[config.mk]
export PLATFORM = asap7
export DESIGN_NAME = wei_line_fetch
export DESIGN_NICKNAME = d
export VERILOG_FILES = /design/src/rtl/wei_line_fetch.sv
export SDC_FILE = /design/constraint.sdc
export NUM_CORES = 1
export LEC_CHECK = 0
export ABC_AREA = 1
export BUFFER_PORTS_ARGS = -buffer_cell BUFx4_ASAP7_75t_R
export CAP_MARGIN = 0
export CELL_PAD_IN_SITES_DETAIL_PLACEMENT = 0
export CELL_PAD_IN_SITES_GLOBAL_PLACEMENT = 1
export CORE_ASPECT_RATIO = 0.9
export CORE_UTILIZATION = 40
export CORNER = BC
export CTS_CLUSTER_DIAMETER = 40
export DETAILED_ROUTE_END_ITERATION = 6
export PLACE_DENSITY = 0.74
export SKIP_CTS_REPAIR_TIMING = 1
export SLEW_MARGIN = 30
export SYNTH_ARGS = -nofsm -noshare
export SYNTH_HDL_FRONTEND = slang
export SYNTH_SLANG_ARGS = --single-unit
[constraint.sdc]
# times in ps, capacitances in fF
create_clock -name clk -period 490 [get_ports clk]
set_input_delay 98 -clock clk [delete_from_list [all_inputs] [get_ports clk]]
set_output_delay 98 -clock clk [all_outputs]
set_load 1 [all_outputs]
[src/rtl/wei_line_fetch.sv]
// Weight line fetcher: serves regfile line requests from SRAM_WEI in BEAT_WORDS-wide beats, zero-pads out-of-range lines.
// Optional WEI_PREFETCH_EN: background fetch of line N+1 into a shadow buffer after delivering line N.
module wei_line_fetch #(
    parameter int DATA_WIDTH = 8,
    parameter int ADDR_WIDTH = 12,
    parameter int WR_NUM     = 8,
    parameter int BEAT_WORDS = 4,
    parameter int SRAM_AW    = 10
) (
    input  logic                             clk,
    input  logic                             rst_n,
    input  logic                             reset,
    input  logic [SRAM_AW-1:0]               cfg_base,
    input  logic [ADDR_WIDTH-1:0]            cfg_num_lines,
    input  logic                             line_rdy,
    input  logic [ADDR_WIDTH-1:0]            line_addr,
    output logic                             line_val,
    output logic [DATA_WIDTH*WR_NUM-1:0]     line_data,
    output logic                             sram_rd_en,
    output logic [SRAM_AW-1:0]               sram_addr,
    input  logic [DATA_WIDTH*BEAT_WORDS-1:0] sram_rd_data,
    output logic                             busy
);
    localparam int BEATS  = WR_NUM / BEAT_WORDS;
    localparam int BW     = (BEATS > 1) ? $clog2(BEATS) : 1;
    localparam int LINE_W = DATA_WIDTH * WR_NUM;
    localparam int BEAT_W = DATA_WIDTH * BEAT_WORDS;
    localparam logic [BW-1:0] LAST_BEAT = BW'(BEATS - 1);

    typedef enum logic [2:0] {
        IDLE, FETCH, DRAIN, DELIVER, PAD
`ifdef WEI_PREFETCH_EN
        , PF_WAIT
`endif
    } state_t;

    state_t                  state, state_nxt;
    logic [ADDR_WIDTH-1:0]   req_addr;
    logic [BW-1:0]           beat;
    logic [BW-1:0]           rd_idx;
    logic                    rd_pend;
    logic [LINE_W-1:0]       line_buf;
    logic [LINE_W-1:0]       asm_next;
    logic [SRAM_AW-1:0]      line_off;
    logic                    load_line;
    logic                    clear_line;

`ifdef WEI_PREFETCH_EN
    logic pf_live;   // prefetch targets req_addr (issuing, in flight or complete)
    logic pf_run;    // background beats still to be issued
    logic pf_valid;  // shadow line complete
    logic pf_hit;
    logic pf_miss;
    logic pf_done;
    logic nxt_line_ok;

    assign pf_hit      = pf_live && (line_addr == req_addr);
    assign pf_miss     = (state == IDLE) && line_rdy && !pf_hit;
    assign pf_done     = pf_valid || (pf_live && rd_pend && (rd_idx == LAST_BEAT));
    assign nxt_line_ok = ((ADDR_WIDTH+1)'(req_addr) + (ADDR_WIDTH+1)'(1)) < (ADDR_WIDTH+1)'(cfg_num_lines);
    assign sram_rd_en  = (state == FETCH) ||
                         (pf_run && (((state == IDLE) && !pf_miss) || (state == PF_WAIT)));
`else
    assign sram_rd_en  = (state == FETCH);
`endif

    assign line_off  = SRAM_AW'(req_addr * BEATS);
    assign sram_addr = sram_rd_en ? (cfg_base + line_off + SRAM_AW'(beat)) : '0;
    assign line_val  = (state == DELIVER) || (state == PAD);
    assign busy      = (state != IDLE);

    // Read data returns one cycle after its strobe; merge it into the line being assembled.
    always_comb begin
        asm_next = line_buf;
        if (rd_pend)
            asm_next[rd_idx*BEAT_W +: BEAT_W] = sram_rd_data;
    end

    always_comb begin
        state_nxt  = state;
        load_line  = 1'b0;
        clear_line = 1'b0;
        case (state)
            IDLE: begin
                if (line_rdy) begin
`ifdef WEI_PREFETCH_EN
                    if (pf_hit) begin
                        if (pf_done) begin
                            state_nxt = DELIVER;
                            load_line = 1'b1;
                        end else begin
                            state_nxt = PF_WAIT;
                        end
                    end else
`endif
                    if (line_addr < cfg_num_lines) begin
                        state_nxt = FETCH;
                    end else begin
                        state_nxt  = PAD;
                        clear_line = 1'b1;
                    end
                end
            end
            FETCH:   if (beat == LAST_BEAT) state_nxt = DRAIN;
            DRAIN: begin
                state_nxt = DELIVER;
                load_line = 1'b1;
            end
            DELIVER: state_nxt = IDLE;
            PAD:     state_nxt = IDLE;
`ifdef WEI_PREFETCH_EN
            PF_WAIT: begin
                if (pf_done) begin
                    state_nxt = DELIVER;
                    load_line = 1'b1;
                end
            end
`endif
            default: state_nxt = IDLE;
        endcase
    end

    always_ff @(posedge clk or negedge rst_n) begin
        if (!rst_n) begin
            state     <= IDLE;
            req_addr  <= '0;
            beat      <= '0;
            rd_idx    <= '0;
            rd_pend   <= 1'b0;
            line_buf  <= '0;
            line_data <= '0;
        end else if (reset) begin
            state     <= IDLE;
            req_addr  <= '0;
            beat      <= '0;
            rd_idx    <= '0;
            rd_pend   <= 1'b0;
            line_buf  <= '0;
            line_data <= '0;
        end else begin
            state    <= state_nxt;
            line_buf <= asm_next;
            rd_pend  <= sram_rd_en;
            rd_idx   <= beat;
            if (sram_rd_en)
                beat <= (beat == LAST_BEAT) ? '0 : beat + 1'b1;
            if ((state == IDLE) && line_rdy)
                req_addr <= line_addr;
            if (load_line)
                line_data <= asm_next;
            else if (clear_line)
                line_data <= '0;
`ifdef WEI_PREFETCH_EN
            // A miss abandons the shadow: drop the pending return and restart the beat count.
            if (pf_miss) begin
                rd_pend <= 1'b0;
                beat    <= '0;
            end
            if ((state == DELIVER) && nxt_line_ok) begin
                req_addr <= req_addr + 1'b1;
                beat     <= '0;
            end
`endif
        end
    end

`ifdef WEI_PREFETCH_EN
    always_ff @(posedge clk or negedge rst_n) begin
        if (!rst_n) begin
            pf_live  <= 1'b0;
            pf_run   <= 1'b0;
            pf_valid <= 1'b0;
        end else if (reset) begin
            pf_live  <= 1'b0;
            pf_run   <= 1'b0;
            pf_valid <= 1'b0;
        end else if (pf_miss || (load_line && (state != DRAIN))) begin
            pf_live  <= 1'b0;
            pf_run   <= 1'b0;
            pf_valid <= 1'b0;
        end else if ((state == DELIVER) && nxt_line_ok) begin
            pf_live  <= 1'b1;
            pf_run   <= 1'b1;
            pf_valid <= 1'b0;
        end else begin
            if (sram_rd_en && (state != FETCH) && (beat == LAST_BEAT))
                pf_run <= 1'b0;
            if (pf_done)
                pf_valid <= 1'b1;
        end
    end
`endif

endmodule

==> reports/results.ini, run 1 <==
[timing]
period_share_pct=80.4
fmax_ghz=2.54
hold_ws_ps=37.5
fin_crit_ps=394
finalHoldViolations=0
fin_setup_tns_ps=0
slew-limit-headroom_pct=37.1
clock_skew_ps=3.99
rsz0062_at_grt=false
worst_slew_pin_slew_ps=201
setup_violations=0
drv_slew=0

[cts]
clk_latency_ps=62
numCtsBuffers=17
cts_tree=built
clock-sinks=143
htree_levels=4
clkSlewWorstSetupHoldPaths_ps=12
clk_path_buf_depth=2
cts-root-buf=BUFx4

[critical_path]
end_kind=output pin
cpPeakStageDelay_ps=52
timing.rr.start=state[1]
crit_buf_inv=3
critPathTopFamily=simple AND/OR/NAND/NOR gates
crit_fanout=4
crit_required_ps=392
cp-startpoint=beat
cp-start-kind=flop
cpMostUsedCell=NAND2x1
critPathArrivalTime_ps=296
crit_slowest_cell=DFFASRHQNx1
path_cells=INVx1, NAND2x1, INVx1, FAx1, NOR2x1, OA21x2, NAND2x1, NAND2x1, XOR2x2, NOR2x1, BUFx4
worstSetupPathType=flop to output pin

[detailed_routing]
via_per_inst=6.34
m2_length_um=951
wl_mm=2.22
drtAntennaViolNets=0
wl_m4_um=227
first_pass_iters=4
drc=0
drt-wirelength-per-cell_um=1.95
drtIter0Drc=154
vias=7203
wl_m3_um=966

[floorplanning]
die_x_um=19.4
die_y_um=17.7
coreArea_um2=267
ios=147
fp-row-count=57
initial_core_util_pct=40.8
die-area_um2=342

[synth]
synth-async-reset-ratio_pct=100
syn_area_um2=109
synth.avg_cell_area_um2=0.148
yosys_warnings=1
synth.yosys.seq_area_share_pct=49.8
synth_flop_cell=DFFASRHQNx1
yosysUniqueCellTypes=25
synthCells=735
ys_ff_latch=143

[layout]
fin_nets=1083
layout-drive-gt1-share_pct=25.8
antenna_cells=0
final_cell_mix=BUFx4 (147), DFFASRHQNx1 (143), TIEHIx1 (143)
syn_to_final_growth_pct=25.0
fill_cells=1444
final_common_cell=BUFx4

[min_path]
hold_start=line_buf[40]
hp-class=flop to flop

[placement]
gp_congestion=0.533
io_buffers=146
hpwlAfterDp_mm=1.58

[global_route]
overflow=0
grt.total_usage_pct=8.15
grt_start_max_net_pins=77
grt_pass1_wl_mm=3.57
grt_pass1_vias=6658

[status]
status=finished clean

[power]
power_density_mw_per_mm2=9210
ir_drop_mv=3.13
cellLeakagePower_nw=63.6

[flow_run]
drv_cap=0

-- per-stage QoR --
step	setup WS [ps]	utilization [%]	cells	power (mW)	instance area (µm²)
2_1_floorplan	161	-	877	0.723	115
3_3_place_gp	117	49.1	1107	0.813	131
3_5_place_dp	115	49.1	1107	0.813	131
4_1_cts	95.8	51.0	1137	1.26	136
5_1_grt	82.7	51.0	1137	1.30	136
6_report	96.1	51.0	1137	1.25	136
-- cells in the mapped netlist (2+ instances only) --
| master | number | area share (%) |
|---|---|---|
| DFFASRHQNx1 | 143 | 50 |
| INVx1 | 138 | 5.5 |
| NAND2x1 | 94 | 7.6 |
| OAI21x1 | 76 | 8.1 |
| AOI21x1 | 46 | 4.9 |
| OA21x2 | 37 | 3.5 |
| AO21x1 | 35 | 2.8 |
| NOR2x1 | 35 | 2.8 |
| AOI211x1 | 31 | 5.0 |
| BUFx2 | 29 | 1.9 |
| AND2x2 | 14 | 1.1 |
| AO22x1 | 10 | 1.2 |
| XNOR2x2 | 10 | 1.5 |
| XOR2x2 | 10 | 1.5 |
| AND3x1 | 7 | 0.56 |
| BUFx6f | 6 | 0.80 |
| BUFx3 | 3 | 0.24 |
| MAJx2 | 2 | 0.24 |
| OA211x2 | 2 | 0.21 |
| OR2x2 | 2 | 0.16 |
-- worst reg2reg max path, delay by kind of cell (launching register included) --
kind | cells | stage delay (ps)
compound gates | 1 | 53
buf+inv | 2 | 46
flops | 1 | 54
simple gates | 3 | 107
-- where the power goes --
part           total [mW]  switching [mW]  internal [mW]
logic               0.441           0.254          0.187
clock network       0.449           0.176          0.273
registers           0.364          0.0281          0.336
-- metal layers --
| layer | share of wire (%) | track usage [%] |
|---|---|---|
| M2 | 43 | 20.6 |
| M3 | 44 | 14.3 |
| M4 | 10 | 3.51 |
| M5 | 3.3 | 1.88 |
| M6 | 0 | 0 |
| M7 | 0 | 0 |
-- registers in the layout (all words and copies together), names as in the netlist --
| name | flops |
|---|---|
| beat | 1 |
| line_buf | 64 |
| line_data | 64 |
| rd_idx | 1 |
| rd_pend | 1 |
| req_addr | 9 |
| state | 3 |
-- final cells by class --
class	count	area (µm²)	area share, %
Clock buffer	23	4.65	3.42
Clock inverter	7	0.583	0.428
Inverter	139	6.09	4.48
Multi-Input combinational cell	414	45.3	33.3
Sequential cell	143	54.2	39.8
Tap cell	114	3.32	2.44
Tie cell	143	6.25	4.59
Timing Repair Buffer	154	15.7	11.5
-- logic make-up after synthesis --
| family | Yosys count | share of synthesized area [%] |
|---|---|---|
| AO/OA/AOI/OAI | 238 | 25.9 |
| AND/OR/NAND/NOR | 153 | 12.3 |
| adder cells (fa/ha/maj) | 3 | 0.428 |
| other | 1 | 0.0402 |
| buffers and inverters | 177 | 8.58 |
| flip-flops | 143 | 49.8 |
| XOR/XNOR | 20 | 2.95 |
-- worst paths after layout --
path | cells after the start | slack, ps | endpoint
worst max register to register | 6 | 220 | line_data[20]
min in group asynchronous | 1 | 47 | line_data[14]
worst max-delay path | 11 | 96 | sram_addr[6]
worst min-delay path | 1 | 38 | line_buf[40]
worst min register to register | 1 | 38 | line_buf[40]
max in group asynchronous | 2 | 318 | req_addr[7]
(Power assumes the default switching activity.)
==> run 2, diff against run 1 <==
==> constraint.sdc (replaced) <==
# times in ps, capacitances in fF
create_clock -name clk -period 375 [get_ports clk]
set_input_delay 75 -clock clk [delete_from_list [all_inputs] [get_ports clk]]
set_output_delay 75 -clock clk [all_outputs]
set_load 1 [all_outputs]
==> run 2 against run 1 <==
- total power is 28% higher
- global-route usage is 0.066 points lower
- register-to-register slack worse by 100 ps
- largest cell class unchanged
==> reports/results.ini, run 2 (same netlist as run 1, synthesis figures left out) <==
[power]
seqPwrFrac_pct=29.7  ; +0.7 points
power_frac_comb_pct=36.7  ; +1.5 points
switchingPower_uw=617  ; +35%
ir_drop_mv=3.71  ; +18%
totalPowerFinal_mw=1.60  ; +28%
cellLeakagePower_nw=64.3  ; +1.1%
p_int_uw=987  ; +24%
pwr-share-clk_pct=33.6  ; -2.2 points
power_density_mw_per_mm2=11700  ; +27%
p_sw_share_pct=38.4  ; +2.0 points

[critical_path]
timing.rr.start=rd_pend
worstSetupPathType=flop to output pin
cpMostUsedCell=NAND2x1
worst_r2r_endpoint=line_data[63]
end_kind=output pin
critPathTopFamily=simple AND/OR/NAND/NOR gates
crit_buf_inv=3  ; unchanged
cp-start-kind=flop
crit_required_ps=300  ; -92 ps
cpPeakStageDelay_ps=51  ; about the same
path_cells=INVx2, NAND2x1, INVx1, FAx1, NOR2x1, OA21x2, NAND2x1, NAND2x1, XOR2x2, NOR2x1, BUFx4
crit_fanout=4  ; unchanged
critPathArrivalTime_ps=284  ; -12 ps
r2r_cells=8  ; +2
rrSetupSlack_ps=118  ; -102 ps
crit_slowest_cell=DFFASRHQNx1

[detailed_routing]
first_pass_iters=4  ; unchanged
drt-wirelength-per-cell_um=1.93  ; -1.1%
drc=0  ; unchanged
drtAntennaViolNets=0  ; unchanged
m2_length_um=961  ; +1.1%
wl_m4_um=220  ; -3.1%
via_per_inst=6.31  ; -0.35%
wl_mm=2.21  ; -0.36%
wl_m3_um=952  ; -1.4%
vias=7228  ; +0.35%
drtIter0Drc=150  ; -2.6%

[placement]
hpwlAfterDp_mm=1.59  ; +0.31%
pre_cts_ws_ps=46.8  ; -68.0 ps
io_buffers=146  ; unchanged
gp_congestion=0.535  ; +0.38%

[timing]
clock_skew_ps=3.44  ; -0.555 ps
period_share_pct=95.8
setup_violations=0  ; unchanged
setup_ws_ps=15.8  ; -80.4 ps
rsz0062_at_grt=false
slew-limit-headroom_pct=54.8  ; +18 points
fmax_ghz=2.78
fin_crit_ps=359
drv_slew=0  ; unchanged
finalHoldViolations=0  ; unchanged
fin_setup_tns_ps=0  ; unchanged
worst_slew_pin_slew_ps=145  ; -56.5 ps

[global_route]
overflow=0  ; unchanged
grt_pass1_wl_mm=3.51  ; -1.7%
grt_start_max_net_pins=143  ; +86%
grt.total_usage_pct=8.08  ; -0.066 points
grt_pass1_vias=6694  ; +0.54%

[layout]
fin_nets=1089  ; +0.55%
reg_top3=line_buf (64), line_data (64), req_addr (9)
antenna_cells=0  ; unchanged
final_common_cell=BUFx4
layout-drive-gt1-share_pct=26.5  ; +0.67 points
final_cell_mix=BUFx4 (147), DFFASRHQNx1 (143), TIEHIx1 (143)
syn_to_final_growth_pct=25.7

[cts]
clkSlewWorstSetupHoldPaths_ps=12  ; about the same
clock-sinks=143  ; unchanged
numCtsBuffers=17  ; unchanged
clk_path_buf_depth=2  ; unchanged
cts_tree=built
cts-root-buf=BUFx4
htree_levels=4  ; unchanged
clk_latency_ps=61  ; about the same

[flow_run]
drv_cap=0  ; unchanged

[floorplanning]
die_x_um=19.4  ; unchanged
ios=147  ; unchanged
coreArea_um2=267  ; unchanged
die_y_um=17.7  ; unchanged
initial_core_util_pct=40.8  ; unchanged
fp-row-count=57  ; unchanged
die-area_um2=342  ; unchanged

[min_path]
hp-class=primary input to asynchronous set/reset pin

[status]
status=finished clean

## run 2: cell type report
| type | instances | area, µm² |
|---|---|---|
| multi-input combinational | 414 | 45.3 |
| fill | 1481 | 130 |
| clock buffer | 19 | 3.72 |
| tie | 143 | 6.25 |
| inverter | 139 | 6.11 |
| timing repair buffer | 160 | 16.8 |
| tap | 114 | 3.32 |
| clock inverter | 13 | 1.08 |
| sequential | 143 | 54.2 |
## run 2: power groups by stage
stage                     Sequential, mW  Combinational (mW)  Clock, mW
final                              0.476               0.589      0.538
after global routing               0.479               0.617      0.564
after CTS                          0.477               0.580      0.547
after detailed placement           0.485               0.578          0
after global placement             0.484               0.578          0
after floorplan                    0.479               0.465          0
## run 2: worst max path at each step
stage / start / to / cells past startpoint / slack (ps)
2_1_floorplan: cfg_base[0] / sram_addr[6] / 9 / 92
3_3_place_gp: cfg_base[0] / sram_addr[6] / 11 / 48
3_5_place_dp: cfg_base[0] / sram_addr[6] / 11 / 47
4_1_cts: beat / sram_addr[6] / 11 / 4
5_1_grt: beat / sram_addr[6] / 11 / 2
6_report: beat / sram_addr[6] / 11 / 16
## run 2: layer usage
| metal | global-route usage, % | part of all wire, % | up-vias |
|---|---|---|---|
| M1 | - | - | 2750 |
| M2 | 19.9 | 43 | 4045 |
| M3 | 14.2 | 43 | 356 |
| M4 | 3.58 | 10 | 77 |
| M5 | 2.40 | 3.3 | 0 |
| M6 | 0 | 0 | 0 |
| M7 | 0 | 0 | - |
## run 2: metrics by stage
stage | instance area (µm²) | hold WS (ps) | utilization (%) | instances
floorplan | 115 | 36.6 | - | 877
global route | 137 | 3.68 | 51.3 | 1145
global placement | 131 | 37.4 | 49.2 | 1108
finish | 137 | 8.61 | 51.3 | 1145
CTS | 136 | 6.11 | 50.9 | 1140
detailed placement | 131 | 37.7 | 49.2 | 1108
==> run 3, diff against run 2 <==
--- a/config.mk
+++ b/config.mk
@@ -5,7 +5,6 @@
 export SDC_FILE = /design/constraint.sdc
 export NUM_CORES = 1
 export LEC_CHECK = 0
-export ABC_AREA = 1
 export BUFFER_PORTS_ARGS = -buffer_cell BUFx4_ASAP7_75t_R
 export CAP_MARGIN = 0
 export CELL_PAD_IN_SITES_DETAIL_PLACEMENT = 0
==> run 3 against run 2 <==
- combinational power shrank 55%
- final area shrank 6.5%
- register-to-register slack worse by 9 ps
- largest power group is now clock
==> reports/results.ini, run 3 <==
[status]
status=finished clean

[layout]
reg_top3=line_buf (64), line_data (64), req_addr (9)
syn_to_final_growth_pct=28.8
fin_util_pct=52.0  ; +0.68 points
final_common_cell=BUFx4
layout-drive-gt1-share_pct=43.3  ; +17 points
fin_area_um2=128  ; -6.5%
final_cell_mix=BUFx4 (146), DFFASRHQNx1 (143), TIEHIx1 (143)
antenna_cells=0  ; unchanged
fin_nets=966  ; -11%
fill_cells=1313  ; -11%
stdcell_count=1018  ; -11%

[detailed_routing]
drtIter0Drc=215  ; +43%
m2_length_um=855  ; -11%
first_pass_iters=4  ; unchanged
wl_m4_um=244  ; +11%
via_per_inst=7.01  ; +11%
wl_m3_mm=1.00  ; +5.0%
drt-wirelength-per-cell_um=2.12  ; +9.9%
drtAntennaViolNets=0  ; unchanged
drc=0  ; unchanged
wl_mm=2.16  ; -2.3%
vias=7132  ; -1.3%

[critical_path]
crit_required_ps=300  ; about the same
crit_slowest_cell=DFFASRHQNx1
cp-start-kind=flop
crit_fanout=3  ; -1
end_kind=output pin
cpPeakStageDelay_ps=46  ; -5 ps
critPathArrivalTime_ps=299  ; +15 ps
crit_buf_inv=3  ; unchanged
critPathTopFamily=simple AND/OR/NAND/NOR gates
path_cells=INVx2, AND2x4, FAx1, INVx1, MAJx2, AO221x1, AND4x1, OR4x1, XNOR2x2, AND2x4, BUFx6f
cpMostUsedCell=AND2x4
worstSetupPathType=flop to output pin

[power]
ir_drop_mv=5.10  ; +38%
cellLeakagePower_nw=63.9  ; -0.66%
totalPowerFinal_mw=1.21  ; -25%
power_density_mw_per_mm2=9420  ; -20%

[synth]
syn_area_um2=99.4  ; -8.8%
synthCells=615  ; -16%
synth.yosys.seq_area_share_pct=54.6  ; +4.8 points
synthTopCellsByCount=DFFASRHQNx1 (143), INVx1 (98), OA211x2 (79), NAND2x1 (73), AO32x2 (60)
yosys_warnings=1  ; unchanged
synth-async-reset-ratio_pct=100  ; unchanged
synth_area_leader_cell=DFFASRHQNx1
synth_area_leaders=DFFASRHQNx1 (55%), OA211x2 (9.3%), AO32x2 (7.9%)
synth_flop_cell=DFFASRHQNx1
ys_ff_latch=143  ; unchanged
synth.most_common_cell=DFFASRHQNx1
synth.avg_cell_area_um2=0.162  ; +9.0%
yosysUniqueCellTypes=39  ; +56%
yosysTopAreaCellShare_pct=54.6  ; +4.8 points

[cts]
clock-sinks=143  ; unchanged
cts_tree=built
htree_levels=4  ; unchanged
clk_path_buf_depth=2  ; unchanged
cts-root-buf=BUFx4
clk_latency_ps=62  ; about the same
numCtsBuffers=17  ; unchanged
clkSlewWorstSetupHoldPaths_ps=14  ; +2 ps

[floorplanning]
fp-row-count=55  ; -3.5%
ios=147  ; unchanged
die_y_um=17.0  ; -4.0%
initial_core_util_pct=40.4  ; -0.46 points
coreArea_um2=246  ; -7.7%
die_x_um=18.6  ; -4.0%
die-area_um2=316  ; -7.8%

[timing]
clock_skew_ps=4.22  ; +0.782 ps
period_share_pct=99.8  ; +4.1 points
fin_crit_ps=374  ; +15.2 ps
setup_violations=0  ; unchanged
worst_slew_pin_slew_ps=152  ; +7.46 ps
fmax_ghz=2.67  ; -4.1%
slew-limit-headroom_pct=52.4  ; -2.3 points
finalHoldViolations=0  ; unchanged
drv_slew=0  ; unchanged
rsz0062_at_grt=true

[global_route]
overflow=0  ; unchanged
grt_pass1_wl_mm=3.44  ; -2.0%
grt_pass1_vias=6634  ; -0.90%
grt_start_max_net_pins=65  ; -55%
grt.total_usage_pct=8.46  ; +0.38 points

[flow_run]
drv_cap=0  ; unchanged

[min_path]
hp-class=primary input to asynchronous set/reset pin

[placement]
hpwlAfterDp_mm=1.44  ; -9.3%
gp_congestion=0.534  ; -0.21%
post_dp_cell_area_um2=121  ; -7.4%
dp_cells=981  ; -11%
io_buffers=146  ; unchanged

## run 3: worst register-to-register path: stages, from the launching register on
cell and delay, ps:
DFFASRHQNx1 53, AND3x1 37, NAND2x1 44, AO31x2 57, BUFx6f 33, AO32x2 26
## run 3: area by class of cell
class	count	area [µm²]	share of cell area [%]
Clock buffer	20	3.95	3.09
Clock inverter	12	2.00	1.56
Inverter	98	4.30	3.36
Multi-Input combinational cell	328	37.2	29.1
Sequential cell	143	54.2	42.4
Tap cell	110	3.21	2.51
Tie cell	143	6.25	4.89
Timing Repair Buffer	164	16.8	13.1
## run 3: cell families after synthesis
group,count (synthesis),share of synthesized area [%]
buffers and inverters,143,8.13
AND/OR/NAND/NOR,122,10.9
other,1,0.0440
XOR/XNOR,18,2.93
adder cells (fa/ha/maj),6,0.866
flip-flops,143,54.6
AO/OA/AOI/OAI,182,22.6
## run 3: report_power, final
group	switching, mW	total (mW)	internal (mW)
registers	0.0119	0.371	0.359
logic	0.133	0.264	0.130
clock network	0.256	0.571	0.316
## run 3: final timing paths
path / start / to / slack (ps) / cells after the start
setup / recovery: beat / sram_addr[8] / 0.6 / 11
hold / removal: rst_n / line_data[8] / 24 / 1
setup reg to reg: state[0] / line_data[55] / 109 / 5
hold reg to reg: line_data[60] / line_data[60] / 49 / 2
max in group asynchronous: rst_n / rd_idx / 244 / 2
min in group clk: reset / rd_idx / 27 / 2
## run 3: per-layer routing
layer  global-route usage [%]  part of all wire, %
M3                       15.7                   46
M4                       3.40                   11
M7                          0                    0
M6                          0                    0
M2                       20.8                   40
M5                       1.98                  2.7
## run 3: metrics by stage
step	TNS [ps]	setup WS (ps)	hold slack [ps]
2_1_floorplan	0	50.9	45.8
3_3_place_gp	0	12.6	48.7
3_5_place_dp	0	11.8	48.9
4_1_cts	-17.5	-17.5	25.6
5_1_grt	-12.8	-7.35	23.7
6_report	0	0.572	23.6
